### src/rtl/iir_fold_pkg.sv
// Shared types and defaults for the folded IIR scheduler.
// Holds the scheduler state enum and the phase-width helper.
package iir_fold_pkg;

  typedef enum logic [1:0] {
    IDLE = 2'd0,
    RUN  = 2'd1,
    DONE = 2'd2
  } sched_state_t;

  localparam int FOLD_DEFAULT = 3;
  localparam int CNTW_DEFAULT = 16;

  // Phase select width; never narrower than one bit.
  function automatic int phase_width(input int fold);
    return (fold <= 2) ? 1 : $clog2(fold);
  endfunction

endpackage

### src/rtl/iir_fold_scheduler_phase_counter.sv
// Modulo-FOLD phase counter with synchronous reset/clear, enable and a
// terminal-count flag that is high while the count sits on FOLD-1.
module fold_phase_counter
  import iir_fold_pkg::*;
#(
  parameter int FOLD = FOLD_DEFAULT,
  localparam int PW = phase_width(FOLD)
) (
  input  logic          clk,
  input  logic          rst,
  input  logic          clr,
  input  logic          en,
  output logic [PW-1:0] count,
  output logic          tc
);

  localparam logic [PW-1:0] LAST = PW'(FOLD - 1);

  assign tc = (count == LAST);

  // Wraps to zero after the last phase, so the count is already 0 when the
  // sequencer leaves the run state.
  always_ff @(posedge clk) begin
    if (rst || clr) begin
      count <= '0;
    end else if (en) begin
      count <= tc ? '0 : count + PW'(1);
    end
  end

endmodule

### src/rtl/iir_fold_scheduler.sv
// Control sequencer for the FOLD-way time-multiplexed IIR datapath.
// Optional macro IIR_SCHED_BACKPRESSURE_EN makes the result wait for out_ready.
module iir_fold_scheduler
  import iir_fold_pkg::*;
#(
  parameter int FOLD = FOLD_DEFAULT,
  parameter int CNTW = CNTW_DEFAULT,
  localparam int PW = phase_width(FOLD)
) (
  input  logic            clk,
  input  logic            rst,
  input  logic            in_valid,
  output logic            in_ready,
  output logic            sample_le,
  output logic [PW-1:0]   phase,
  output logic            mac_clr,
  output logic            mac_en,
  output logic            out_valid,
  input  logic            out_ready,
  output logic            state_we,
  output logic [CNTW-1:0] sample_cnt
);

  sched_state_t state;
  logic         accept;
  logic         out_fire;
  logic         run_last;
  logic         run_active;

  assign accept     = in_valid & in_ready;
  assign sample_le  = accept;
  assign run_active = (state == RUN);

`ifdef IIR_SCHED_BACKPRESSURE_EN
  assign out_fire = out_valid & out_ready;
`else
  // Without backpressure the result slot is a fixed single-cycle pulse.
  logic unused_out_ready;
  assign unused_out_ready = out_ready;
  assign out_fire         = out_valid;
`endif

  assign state_we = out_fire;

  fold_phase_counter #(
    .FOLD (FOLD)
  ) u_phase (
    .clk   (clk),
    .rst   (rst),
    .clr   (accept),
    .en    (run_active),
    .count (phase),
    .tc    (run_last)
  );

  // Handshake outputs are registered one step ahead of the state they
  // describe, so each is valid in the same cycle as the state it belongs to.
  always_ff @(posedge clk) begin
    if (rst) begin
      state      <= IDLE;
      in_ready   <= 1'b0;
      mac_clr    <= 1'b0;
      mac_en     <= 1'b0;
      out_valid  <= 1'b0;
      sample_cnt <= '0;
    end else begin
      case (state)
        IDLE: begin
          in_ready <= 1'b1;
          if (accept) begin
            state    <= RUN;
            in_ready <= 1'b0;
            mac_clr  <= 1'b1;
            mac_en   <= 1'b1;
          end
        end
        RUN: begin
          mac_clr <= 1'b0;
          if (run_last) begin
            state     <= DONE;
            mac_en    <= 1'b0;
            out_valid <= 1'b1;
          end
        end
        DONE: begin
          if (out_fire) begin
            state      <= IDLE;
            out_valid  <= 1'b0;
            in_ready   <= 1'b1;
            sample_cnt <= sample_cnt + CNTW'(1);
          end
        end
        default: begin
          state     <= IDLE;
          in_ready  <= 1'b0;
          mac_clr   <= 1'b0;
          mac_en    <= 1'b0;
          out_valid <= 1'b0;
        end
      endcase
    end
  end

endmodule
### config.mk
export PLATFORM = asap7
export DESIGN_NAME = iir_fold_scheduler
export DESIGN_NICKNAME = d
export VERILOG_FILES = /design/src/rtl/iir_fold_pkg.sv /design/src/rtl/iir_fold_scheduler_phase_counter.sv /design/src/rtl/iir_fold_scheduler.sv
export SDC_FILE = /design/constraint.sdc
export NUM_CORES = 1
export LEC_CHECK = 0
export ABC_AREA = 0
export BUFFER_PORTS_ARGS = -buffer_cell BUFx2_ASAP7_75t_R
export CAP_MARGIN = 0
export CORE_UTILIZATION = 40
export CORNER = BC
export CTS_CLUSTER_SIZE = 20
export DETAILED_ROUTE_END_ITERATION = 8
export PLACE_DENSITY = 0.64
export SYNTH_ARGS = -nofsm -noshare
export SYNTH_HDL_FRONTEND = slang
export SYNTH_SLANG_ARGS = --single-unit
### constraint.sdc
# times in ps, capacitances in fF
create_clock -name clk -period 230 [get_ports clk]
set_input_delay 11.5 -clock clk [delete_from_list [all_inputs] [get_ports clk]]
set_output_delay 11.5 -clock clk [all_outputs]
set_load 2 [all_outputs]
* Word-level counts from Yosys, hierarchy flattened *
Index checks and enable logic that the tools add are counted.

cells by class
  $add $sub $neg = 2
  equal/unequal tests = 6
  multiplexer cells = 14
  bitwise operators = 4
  reductions and logical operators = 8

operators by type and width
  kind                                                             number
  16-bit by 1-bit adder with 16-bit output, second input constant  1
  2-bit 2-to-1 mux                                                 4
  2-bit AND reduction                                              4
  1-bit one-hot mux with 3 select lines                            2
  2-bit one-hot mux with 3 select lines                            1
  3-bit AND reduction                                              2
  1-bit 2-to-1 mux                                                 5
  2-bit == test, second input constant                             2
  2-bit by 1-bit != test with 1-bit output, second input constant  2
  1-bit one-hot mux with 2 select lines                            2
  1-bit inverter                                                   3
  2-bit by 1-bit adder with 2-bit output, second input constant    1
  2-bit by 1-bit == test with 1-bit output, second input constant  1
  2-bit logical NOT                                                1
  2-bit != test, second input constant                             1
  1-bit bitwise AND                                                1
  1-bit logical OR                                                 1

word-level totals
  bits in registers = 24
  bits of input ports = 4
  output and inout port bits = 24
  word-level logic and storage cells = 41

* Longest topological paths before layout *
Gate-level depths: netlist of the first run.

  depth after elaboration = 3
  gate-level depth with buffers = 5
  depth with buffers taken out = 4

* By module *
Synthesis of the first run repeated with hierarchy kept, for this count alone.

unflattened totals
  cell total of the unflattened synthesis = 139
  area, all modules = 17.788 µm²

by module, submodules not included
  module              times used  cells an instance  area an instance (µm²)  sequential area each (µm²)
  iir_fold_scheduler  1           127                16.373                  6.415
  fold_phase_counter  1           12                 1.414                   0.583

* Least setup slack after synthesis of the first run *
OpenSTA, ideal clock, no wires.

  path type = register -> register
  from = reg sample_cnt[2]
  to = reg sample_cnt[12]
  library setup time = 5.6 ps
  arrival time = 169.6 ps
  data required time = 224.4 ps
  slack = 54.8 ps
  cell stages (with the launch flop) = 6
  buffers on the path = 1
  clock period less this slack = 175.2 ps
  cells stage by stage = DFFHQNx1 > OR2x2 > OR5x1 > BUFx6f > OR5x1 > AND3x2

between the ends
  longest elaborated chain between the ends = 1

RTL lines
  item                                      line                      RTL
  from (decl)                               iir_fold_scheduler.sv:21  output logic [CNTW-1:0] sample_cnt
  from (signal assigned)                    iir_fold_scheduler.sv:90  sample_cnt <= sample_cnt + CNTW'(1);
  16-bit by 1-bit adder with 16-bit output  iir_fold_scheduler.sv:90

Every way passes these cells.
A chain may end at the register's enable or synchronous reset.

* Worst setup path after layout of the first run *
  from = reg sample_cnt[2]
  to = reg sample_cnt[14]

Same word-level chain as after synthesis.

==> results by group, run 1 <==
Clock tree
  • Clk sinks: 24
  • CTS clk-pin slew, worst paths: 31 ps
  • H-tree Lvls: 1
  • TritonCTS buffer count: 3
  • Clock Latency Late Sink: 36 ps
  • TritonCTS clock tree: built
  • CTS Buffer Depth: 2
  • Root Buffer: BUFx2

Setup path
  • Crit-path cells: OR2x2, OR5x1, OR3x1, OA211x2
  • CP max FO: 13
  • Worst r2r dst: sample_cnt[14]
  • FF-to-FF path depth: 4
  • Worst reg2reg startpoint: sample_cnt[2]
  • CP max-delay cell: OR5x1
  • Critical path data arrival time: 227 ps
  • R2R setup slack: 38 ps
  • Worst setup SP type: flop
  • WS Path Type: reg2reg
  • Critical Path End Type: flop
  • Critical Path RT: 265 ps
  • CP peak stage delay: 58 ps

STA
  • Final setup violation count: 0
  • Tmin final: 192 ps
  • Final-report max-slew violation count: 0
  • Setup TNS: 0 ps
  • Setup Skew: 3.44 ps
  • Slew @ Worst Pin: 108 ps
  • RSZ-0062 raised after global routing: false
  • Hold Fails Final Rpt: 0
  • Hold WS: 8.86 ps
  • Fin crit share: 83.4%
  • Max frequency: 5.21 GHz
  • Worst rel slew slack: 66.4%

Synth
  • Synthesis-stage register bit count: 24
  • Ys Warns: 1
  • Post-Syn Area: 18.5 µm²
  • Ys flop type: DFFHQNx1
  • Most numerous cell in the Yosys netlist: INVx1
  • Top post-synthesis cells by area: DFFHQNx1 38%, AO31x2 7.5%, INVx1 6.4%
  • Post-synth ARST share: 0%
  • Syn Area/Cell: 0.126 µm²
  • Post-synth top area share: 37.7%
  • Netlist cell types: 23
  • Sequential area share after synthesis: 37.7%
  • Post-synth top cells: 27 x INVx1, 24 x DFFHQNx1, 10 x AND3x1, 9 x OR3x1
  • Post-Syn Instances: 147
  • Syn nets: 151
  • Area leader, netlist: DFFHQNx1

Drt
  • Detailed-route via count: 1370
  • Final antenna-violating net count: 0
  • Initial drt markers: 12
  • Vias per inst: 6.14
  • DRT Wirelength: 326 µm
  • Avg WL per Cell: 1.46 µm
  • DRC: 0
  • First-pass detailed-route iteration total: 2

Status
  • Status: complete, no violations

Global route
  • M2 Use GR: 12.0%
  • Global Route Usage Sum: 5.32%
  • Global-route wire length before repair: 547 µm
  • GR peak layer: M2
  • Pin count of the biggest net entering global routing: 22
  • Vias in the first global route: 1291
  • Grt ovf: 0
  • M4 usage: 1.54%
  • M3 global-route usage: 10.2%

Die
  • I/O pin count: 28
  • Site Rows: 24
  • Core Region: 43.7 µm²
  • Chip Height: 8.81 µm
  • Die W: 8.81 µm
  • Initial core utilization: 42.4%
  • Die area: 77.6 µm²

Layout
  • Final Instance Area: 22.0 µm²
  • Share of layout cells above drive strength 1: 36.6%
  • Area grow syn2layout: 18.6%
  • N_diodes: 0
  • Final Net Count: 180
  • Number of fill cells: 249

Placement
  • Number of port buffers: 26
  • Placer Congestion: 0.492
  • Post-DP HPWL: 247 µm
  • Placed Area: 21.4 µm²

Hold path
  • Hold_sp: rst
  • WHS Path Cells: 4
  • Worst hold endpoint: u_phase.count[1]
  • Hold crit path type: in2reg

Power
  • P per Cell Area: 12100 nW/µm²
  • Worst vdd ir: 3.17 mV
  • Leak pwr: 12.9 nW

Job
  • Max-cap viol count: 0
==> critical path, delay by kind of cell (launching register included) <==
family / cells / cell delay, ps
AO/OA/AOI/OAI: 1 / 23
flip-flops: 1 / 52
AND/OR/NAND/NOR: 3 / 112
==> kinds of logic (layout without fill, tap and decap cells) <==
| family | after synthesis | in the layout | share of synthesized area (%) |
|---|---|---|---|
| AO/OA/AOI/OAI | 26 | 26 | 19.6 |
| XOR/XNOR | 2 | 2 | 1.73 |
| buffers and inverters | 35 | 63 | 9.91 |
| flip-flops | 24 | 24 | 37.7 |
| AND/OR/NAND/NOR | 60 | 60 | 31.1 |
==> repair_timing <==
item | in CTS | in global routing
setup buffers | 0 | 0
hold buffers | 4 | 0
endpoints found under the hold margin | 4 | 0
setup endpoints to repair | 0 | 0
gates resized for setup | 0 | 0
==> registers in the layout (all words and copies together) (netlist names) <==
signal and cells:
in_ready 1, mac_clr 1, mac_en 1, out_valid 1, sample_cnt 16, state 2
u_phase.count 2
==> how the worst max path moves through the flow <==
stage                              from        endpoint  slack (ps)  cells past startpoint
after floorplan           sample_cnt[2]  sample_cnt[12]          55                      5
after global placement    sample_cnt[2]  sample_cnt[14]          40                      4
after detailed placement  sample_cnt[2]  sample_cnt[14]          39                      4
after CTS                 sample_cnt[2]  sample_cnt[14]          41                      4
after global routing      sample_cnt[2]  sample_cnt[14]          35                      4
final                     sample_cnt[2]  sample_cnt[14]          38                      4
==> power by group <==
group / total (mW) / switching [mW] / internal (mW)
Sequential: 0.162 / 0.00153 / 0.161
Clock: 0.0762 / 0.0478 / 0.0283
Combinational: 0.0266 / 0.0143 / 0.0123
Total: 0.265 / 0.0636 / 0.201
==> metrics by stage <==
step	setup WS [ps]	power, mW	util (%)	instances
after detailed placement	39.0	0.194	48.8	215
after CTS	41.4	0.267	50.3	223
after global placement	40.1	0.193	48.8	215
final	38.2	0.265	50.3	223
after floorplan	54.8	0.187	-	147
after global routing	34.7	0.273	50.3	223
==> cell usage in the layout, fill, tap and decap left out <==
cell type / instances
AND2x2: 3
AND3x1: 10
AND3x2: 4
AND4x1: 4
AND5x1: 2
AO21x1: 8
AO31x2: 6
AOI211x1: 3
BUFx2: 33
BUFx3: 2
BUFx4f: 1
DFFHQNx1: 24
INVx1: 27
NAND2x1: 2
NOR2x1: 6
NOR3x1: 1
OA211x2: 4
OA21x2: 3
OAI21x1: 2
OR2x2: 6
OR3x1: 9
OR4x1: 8
OR5x1: 5
XNOR2x2: 2
==> routing by layer <==
metal	vias to the layer above	wire length, µm
M1	569	-
M2	730	144
M3	49	150
M4	22	14
M5	0	16
M6	0	0
M7	-	0
==> layout make-up <==
type | count | area (µm²) | area share, %
Multi-Input combinational cell | 88 | 9.71 | 44.2
Tap cell | 48 | 1.40 | 6.37
Timing Repair Buffer | 32 | 2.36 | 10.7
Clock buffer | 4 | 0.335 | 1.53
Sequential cell | 24 | 7.00 | 31.8
Inverter | 27 | 1.18 | 5.37
Power figures use the tool's default switching activity.
==> run 2: changes to the inputs <==
Settings changed: ABC_AREA 0 to 1, PLACE_DENSITY 0.64 to 0.66.
Clock period 230 ps to 160 ps, I/O delays scaled along.
==> run 2 against run 1 <==
Net effect: sequential power grew 48%; via count grew 9.0%; final area grew 15%; total power grew 53%; cell count grew 20%; fmax grew 22%; register-to-register slack lost 35 ps; core utilization grew 3.7 points; critical endpoint is now sample_cnt[11]; routed wire length grew 12%; synthesized cell count grew 12%; combinational power grew 130%; clock skew shrank 0.47 ps.
==> results by group, run 2 <==
Status
  • Status: complete, no violations (unchanged)

Synth
  • Post-synth top cells: 28 x INVx1, 24 x DFFHQNx1, 22 x NOR2x1, 21 x NAND2x1, 12 x AOI21x1 (was 27 x INVx1, 24 x DFFHQNx1, 10 x AND3x1, 9 x OR3x1)
  • Post-Syn Area: 19.6 µm² (was 18.5 µm²)
  • Post-synth top area share: 35.7% (was 37.7%)
  • Post-Syn Instances: 164 (was 147)
  • Sequential area share after synthesis: 35.7% (was 37.7%)
  • Area leader, netlist: DFFHQNx1 (unchanged)
  • Syn Area/Cell: 0.120 µm² (was 0.126 µm²)
  • Post-synth ARST share: 0% (unchanged)
  • Ys flop type: DFFHQNx1 (unchanged)
  • Synthesis-stage register bit count: 24 (unchanged)
  • Syn nets: 168 (was 151)
  • Most numerous cell in the Yosys netlist: INVx1 (unchanged)
  • Netlist cell types: 22 (was 23)
  • Top post-synthesis cells by area: DFFHQNx1 36%, NOR2x1 9.8%, NAND2x1 9.4% (was DFFHQNx1 38%, AO31x2 7.5%, INVx1 6.4%)
  • Ys Warns: 1 (unchanged)

STA
  • Hold Fails Final Rpt: 0 (unchanged)
  • Slew @ Worst Pin: 39.8 ps (was 108 ps)
  • Tmin final: 157 ps (was 192 ps)
  • Max frequency: 6.38 GHz (was 5.21 GHz)
  • Setup TNS: 0 ps (unchanged)
  • Fin crit share: 97.9% (was 83.4%)
  • Setup Skew: 2.97 ps (was 3.44 ps)
  • RSZ-0062 raised after global routing: true (was false)
  • Final-report max-slew violation count: 0 (unchanged)
  • Final setup violation count: 0 (unchanged)
  • Worst rel slew slack: 87.6% (was 66.4%)
  • Setup slack after layout: 3.32 ps (was 38.2 ps)
  • Hold WS: 7.15 ps (was 8.86 ps)

Layout
  • Most frequent cells in the layout: 32 x BUFx2, 27 x INVx1, 24 x DFFHQNx1, 24 x BUFx3, 22 x NOR2x1 (was 33 x BUFx2, 27 x INVx1, 24 x DFFHQNx1, 10 x AND3x1, 9 x OR3x1)
  • Number of fill cells: 271 (was 249)
  • Largest Register: sample_cnt (unchanged)
  • Post-layout util: 54.0% (was 50.3%)
  • Top Registers: sample_cnt x16, state x2, u_phase.count x2 (unchanged)
  • Share of layout cells above drive strength 1: 39.4% (was 36.6%)
  • Final Net Count: 223 (was 180)
  • Commonest non-fill, non-tap cell in the layout: BUFx2 (unchanged)
  • Register area: 7.00 µm² (unchanged)
  • Max FFs per register: 16 (unchanged)
  • N_diodes: 0 (unchanged)
  • Final Instance Area: 25.4 µm² (was 22.0 µm²)
  • Area grow syn2layout: 29.3% (was 18.6%)
  • Final cell count without fillers: 268 (was 223)
  • Multi-input logic area: 11.0 µm² (was 9.71 µm²)

Global route
  • Global Route Usage Sum: 6.11% (was 5.32%)
  • Vias in the first global route: 1489 (was 1291)
  • Global-route wire length before repair: 614 µm (was 547 µm)
  • Grt ovf: 0 (unchanged)
  • Pin count of the biggest net entering global routing: 15 (was 22)

Placement
  • Placed insts: 258 (was 215)
  • Placer Congestion: 0.491 (was 0.492)
  • Placed Area: 24.6 µm² (was 21.4 µm²)
  • Number of port buffers: 26 (unchanged)
  • Pre-CTS worst setup slack: -0.740 ps (was 39.0 ps)
  • Post-DP HPWL: 304 µm (was 247 µm)

Drt
  • Final antenna-violating net count: 0 (unchanged)
  • DRC: 0 (unchanged)
  • First-pass detailed-route iteration total: 3 (was 2)
  • Detailed-route via count: 1493 (was 1370)
  • Vias per inst: 5.57 (was 6.14)
  • Avg WL per Cell: 1.37 µm (was 1.46 µm)
  • Initial drt markers: 37 (was 12)
  • DRT Wirelength: 366 µm (was 326 µm)

Power
  • Tot Pwr: 0.405 mW (was 0.265 mW)
  • Worst vdd ir: 3.36 mV (was 3.17 mV)
  • Leak pwr: 16.4 nW (was 12.9 nW)
  • P per Cell Area: 15900 nW/µm² (was 12100 nW/µm²)

Die
  • Site Rows: 25 (was 24)
  • Die area: 81.1 µm² (was 77.6 µm²)
  • I/O pin count: 28 (unchanged)
  • Initial core utilization: 41.7% (was 42.4%)
  • Core Region: 47.0 µm² (was 43.7 µm²)
  • Die W: 9.00 µm (was 8.81 µm)
  • Chip Height: 9.00 µm (was 8.81 µm)

Clock tree
  • Clk sinks: 24 (unchanged)
  • TritonCTS buffer count: 3 (unchanged)
  • Root Buffer: BUFx2 (unchanged)
  • Clock Latency Late Sink: 37 ps (was 36 ps)
  • TritonCTS clock tree: built (unchanged)
  • CTS Buffer Depth: 2 (unchanged)
  • H-tree Lvls: 1 (unchanged)
  • CTS clk-pin slew, worst paths: 32 ps (was 31 ps)

Setup path
  • Worst setup SP type: flop (unchanged)
  • CP max FO: 4 (was 13)
  • Critical Path RT: 189 ps (was 265 ps)
  • Critical path data arrival time: 186 ps (was 227 ps)
  • Critical Path End Type: flop (unchanged)
  • WS Path Type: reg2reg (unchanged)

Hold path
  • Hold crit path type: in2reg (unchanged)

Job
  • Max-cap viol count: 0 (unchanged)
## run 2: metal layers
metal	track usage [%]	routed length (µm)
M7	0	0
M3	12.0	182
M5	2.84	19
M6	0	0
M4	2.14	25
M2	13.0	139
## run 2: worst paths after layout
kind | start | end | slack, ps | cells past startpoint
worst min register to register | sample_cnt[10] | sample_cnt[10] | 50 | 2
worst min-delay path | rst | sample_cnt[2] | 7 | 4
worst max-delay path | state[0] | sample_cnt[11] | 3 | 8
worst max register to register | state[0] | sample_cnt[11] | 3 | 8
## run 2: what timing repair did
item | CTS | global route
pin swaps | 0 | 2
setup endpoints to repair | 3 | 7
setup buffers | 0 | 3
hold buffers | 3 | 0
resized for setup | 1 | 0
hold endpoints to repair | 7 | 0
## run 2: cells by family after synthesis
kind of cell | share of synthesized area [%]
flip-flops | 35.7
AO/OA/AOI/OAI | 22.1
AND/OR/NAND/NOR | 33.9
buffers and inverters | 8.40
## run 2: critical path, stage by stage (launching register included)
cell and delay [ps]:
DFFHQNx1 48, INVx3 11, NOR2x2 10, NAND2x2 12
NOR2x2 14, NAND2x2 18, NOR2x2 11, AND2x4 16
NOR2x2 6
## run 2: power breakdown
group | internal (mW) | switching (mW)
Clock | 0.0295 | 0.0750
Combinational | 0.0283 | 0.0317
Sequential | 0.235 | 0.00498
## run 2: layout make-up
type | count | area share [%]
clock buffers | 3 | 0.862
clock inverters | 1 | 0.287
inverters | 31 | 5.69
multi-input cells | 106 | 43.3
flip-flops and latches | 24 | 27.6
well taps | 50 | 5.74
repair buffers | 53 | 16.6
==> run 3: changes to the inputs <==
Settings changed: GPL_TIMING_DRIVEN set to 0.
Clock period 160 ps to 140 ps, I/O delays scaled along.
==> run 3 against run 2 <==
Net effect: the run now ends with setup timing unresolved; flip-flop and latch count stayed put; fmax down 1.3%; sequential share of layout area down 1.1 points; total power up 14%; non-clock buffer count grew 1; first-iteration DRC count decreased by 70%; clock-buffer cell count is the same; global-route usage rose by 0.062 points; sequential power grew 15%; worst hold slack got worse by 5.8 ps; critical path type unchanged.
==> results by group, run 3 (same netlist as run 2, synthesis figures left out) <==
Layout
  • N_diodes: 0 (unchanged)
  • Most frequent cells in the layout: 30 x BUFx2, 22 x BUFx3, 20 x INVx1, 20 x DFFHQNx1, 17 x NOR2x1 (was 32 x BUFx2, 27 x INVx1, 24 x DFFHQNx1, 24 x BUFx3, 22 x NOR2x1)
  • Post-layout util: 56.7% (was 54.0%)
  • Area grow syn2layout: 36.0% (was 29.3%)
  • Final cell count without fillers: 269 (was 268)
  • Share of layout cells above drive strength 1: 49.8% (was 39.4%)
  • Largest Register: sample_cnt (unchanged)
  • Top Registers: sample_cnt x16, state x2, u_phase.count x2 (unchanged)
  • Final Net Count: 224 (was 223)
  • Max FFs per register: 16 (unchanged)
  • Commonest non-fill, non-tap cell in the layout: BUFx2 (unchanged)

Power
  • P per Cell Area: 17300 nW/µm² (was 15900 nW/µm²)
  • Switching share of total power: 27.8% (was 27.6%)
  • Clock power share: 25.8% (about the same)
  • Net Switching: 0.128 mW (was 0.112 mW)
  • Internal power: 0.334 mW (was 0.293 mW)
  • Comb pwr share: 14.8% (about the same)
  • Worst vdd ir: 5.35 mV (was 3.36 mV)
  • Register share of total power: 59.4% (about the same)
  • Leak pwr: 18.4 nW (was 16.4 nW)

Die
  • I/O pin count: 28 (unchanged)
  • Core Region: 47.0 µm² (unchanged)
  • Die area: 81.1 µm² (unchanged)
  • Initial core utilization: 41.7% (unchanged)
  • Chip Height: 9.00 µm (unchanged)
  • Die W: 9.00 µm (unchanged)
  • Site Rows: 25 (unchanged)

Global route
  • Global-route wire length before repair: 640 µm (was 614 µm)
  • Vias in the first global route: 1442 (was 1489)
  • Grt ovf: 0 (unchanged)
  • Global Route Usage Sum: 6.17% (was 6.11%)
  • Pin count of the biggest net entering global routing: 15 (unchanged)

Placement
  • Post-DP HPWL: 282 µm (was 304 µm)
  • Placer Congestion: 0.482 (was 0.491)
  • Number of port buffers: 25 (was 26)
  • Placed insts: 239 (was 258)

STA
  • Max frequency: 6.30 GHz (was 6.38 GHz)
  • Worst rel slew slack: 84.6% (was 87.6%)
  • RSZ-0062 raised after global routing: true (unchanged)
  • Final-report max-slew violation count: 0 (unchanged)
  • Final setup violation count: 19 (was 0)
  • Hold WS: 1.36 ps (was 7.15 ps)
  • Slew @ Worst Pin: 49.4 ps (was 39.8 ps)
  • Setup Skew: 3.60 ps (was 2.97 ps)
  • Setup slack after layout: -18.7 ps (was 3.32 ps)
  • Hold Fails Final Rpt: 0 (unchanged)
  • Tmin final: 159 ps (was 157 ps)
  • Fin crit share: 113% (was 97.9%)

Setup path
  • Critical Path RT: 169 ps (was 189 ps)
  • CP peak stage delay: 48 ps (about the same)
  • CP max FO: 3 (was 4)
  • Critical Path End Type: flop (unchanged)
  • Cell repeated most along the worst path: NOR2x2 (unchanged)
  • WS Path Type: reg2reg (unchanged)
  • Worst setup SP type: flop (unchanged)
  • Critical path data arrival time: 187 ps (was 186 ps)
  • Crit-path cells: INVx3, NOR2x2, NAND2x2, NOR2x2, NAND2x2, NOR2x2, AND2x4, NOR2x2 (unchanged)
  • CP max-delay cell: DFFHQNx1 (unchanged)

Drt
  • DRC: 0 (unchanged)
  • Vias per inst: 5.59 (was 5.57)
  • Avg WL per Cell: 1.43 µm (was 1.37 µm)
  • Final antenna-violating net count: 0 (unchanged)
  • DRT Wirelength: 386 µm (was 366 µm)
  • Detailed-route via count: 1503 (was 1493)
  • Initial drt markers: 11 (was 37)
  • First-pass detailed-route iteration total: 2 (was 3)

Clock tree
  • H-tree Lvls: 1 (unchanged)
  • TritonCTS buffer count: 3 (unchanged)
  • Clk sinks: 24 (unchanged)
  • TritonCTS clock tree: built (unchanged)
  • CTS clk-pin slew, worst paths: 33 ps (was 32 ps)
  • CTS Buffer Depth: 2 (unchanged)
  • Root Buffer: BUFx2 (unchanged)
  • Clock Latency Late Sink: 37 ps (about the same)

Status
  • Status: complete, but fails checks (was complete, no violations)
  • Failing checks: setup timing

Job
  • Max-cap viol count: 0 (unchanged)

Hold path
  • Hold crit path type: in2reg (unchanged)
## run 3: final timing paths
| check | startpoint | depth (start not counted) | slack (ps) | endpoint |
|---|---|---|---|---|
| worst max-delay path | state[0] | 8 | -19 | sample_cnt[11] |
| worst min-delay path | rst | 3 | 1 | sample_cnt[15] |
| worst max register to register | state[0] | 8 | -19 | sample_cnt[11] |
| worst min register to register | sample_cnt[2] | 1 | 51 | sample_cnt[2] |
## run 3: timing repair
action	4_1_cts	5_1_grt
hold endpoints to repair	7	0
resized for setup	21	15
endpoints found under the setup margin	18	24
pin swaps	8	5
setup buffers	22	4
hold buffers	1	0
## run 3: area by class of cell
class,instances,area [µm²]
Clock inverter,1,0.0729
Timing Repair Buffer,51,4.40
Inverter,31,1.63
Fill cell,238,20.3
Buffer,3,0.219
Tap cell,50,1.46
Clock buffer,3,0.219
Multi-Input combinational cell,106,11.6
Sequential cell,24,7.06
## run 3: through the flow
stage | TNS (ps) | power, mW | area [µm²] | setup WS (ps)
global route | -362 | 0.474 | 26.7 | -24.5
CTS | -158 | 0.463 | 26.0 | -16.8
finish | -255 | 0.463 | 26.7 | -18.7
floorplan | -283 | 0.333 | 19.8 | -33.2
detailed placement | -479 | 0.346 | 23.0 | -46.8
global placement | -439 | 0.345 | 23.0 | -43.8
## run 3: critical path, delay by kind of cell (launching register included)
| family | cells | cell delay (ps) |
|---|---|---|
| and+or+nand+nor | 7 | 89 |
| DFF | 1 | 48 |
| buffers and inverters | 1 | 11 |
## run 3: power groups by stage
stage | clock, mW | combinational [mW] | sequential (mW)
finish | 0.119 | 0.0685 | 0.275
global route | 0.127 | 0.0718 | 0.275
CTS | 0.120 | 0.0681 | 0.275
detailed placement | 0 | 0.0616 | 0.285
global placement | 0 | 0.0608 | 0.285
floorplan | 0 | 0.0485 | 0.284
## run 3: layer usage
| layer | wire, µm | global-route usage [%] | share of wire (%) |
|---|---|---|---|
| M4 | 26 | 1.67 | 6.7 |
| M3 | 193 | 12.4 | 50 |
| M6 | 0 | 0 | 0 |
| M2 | 152 | 13.9 | 39 |
| M7 | 0 | 0 | 0 |
| M5 | 14 | 2.02 | 3.6 |
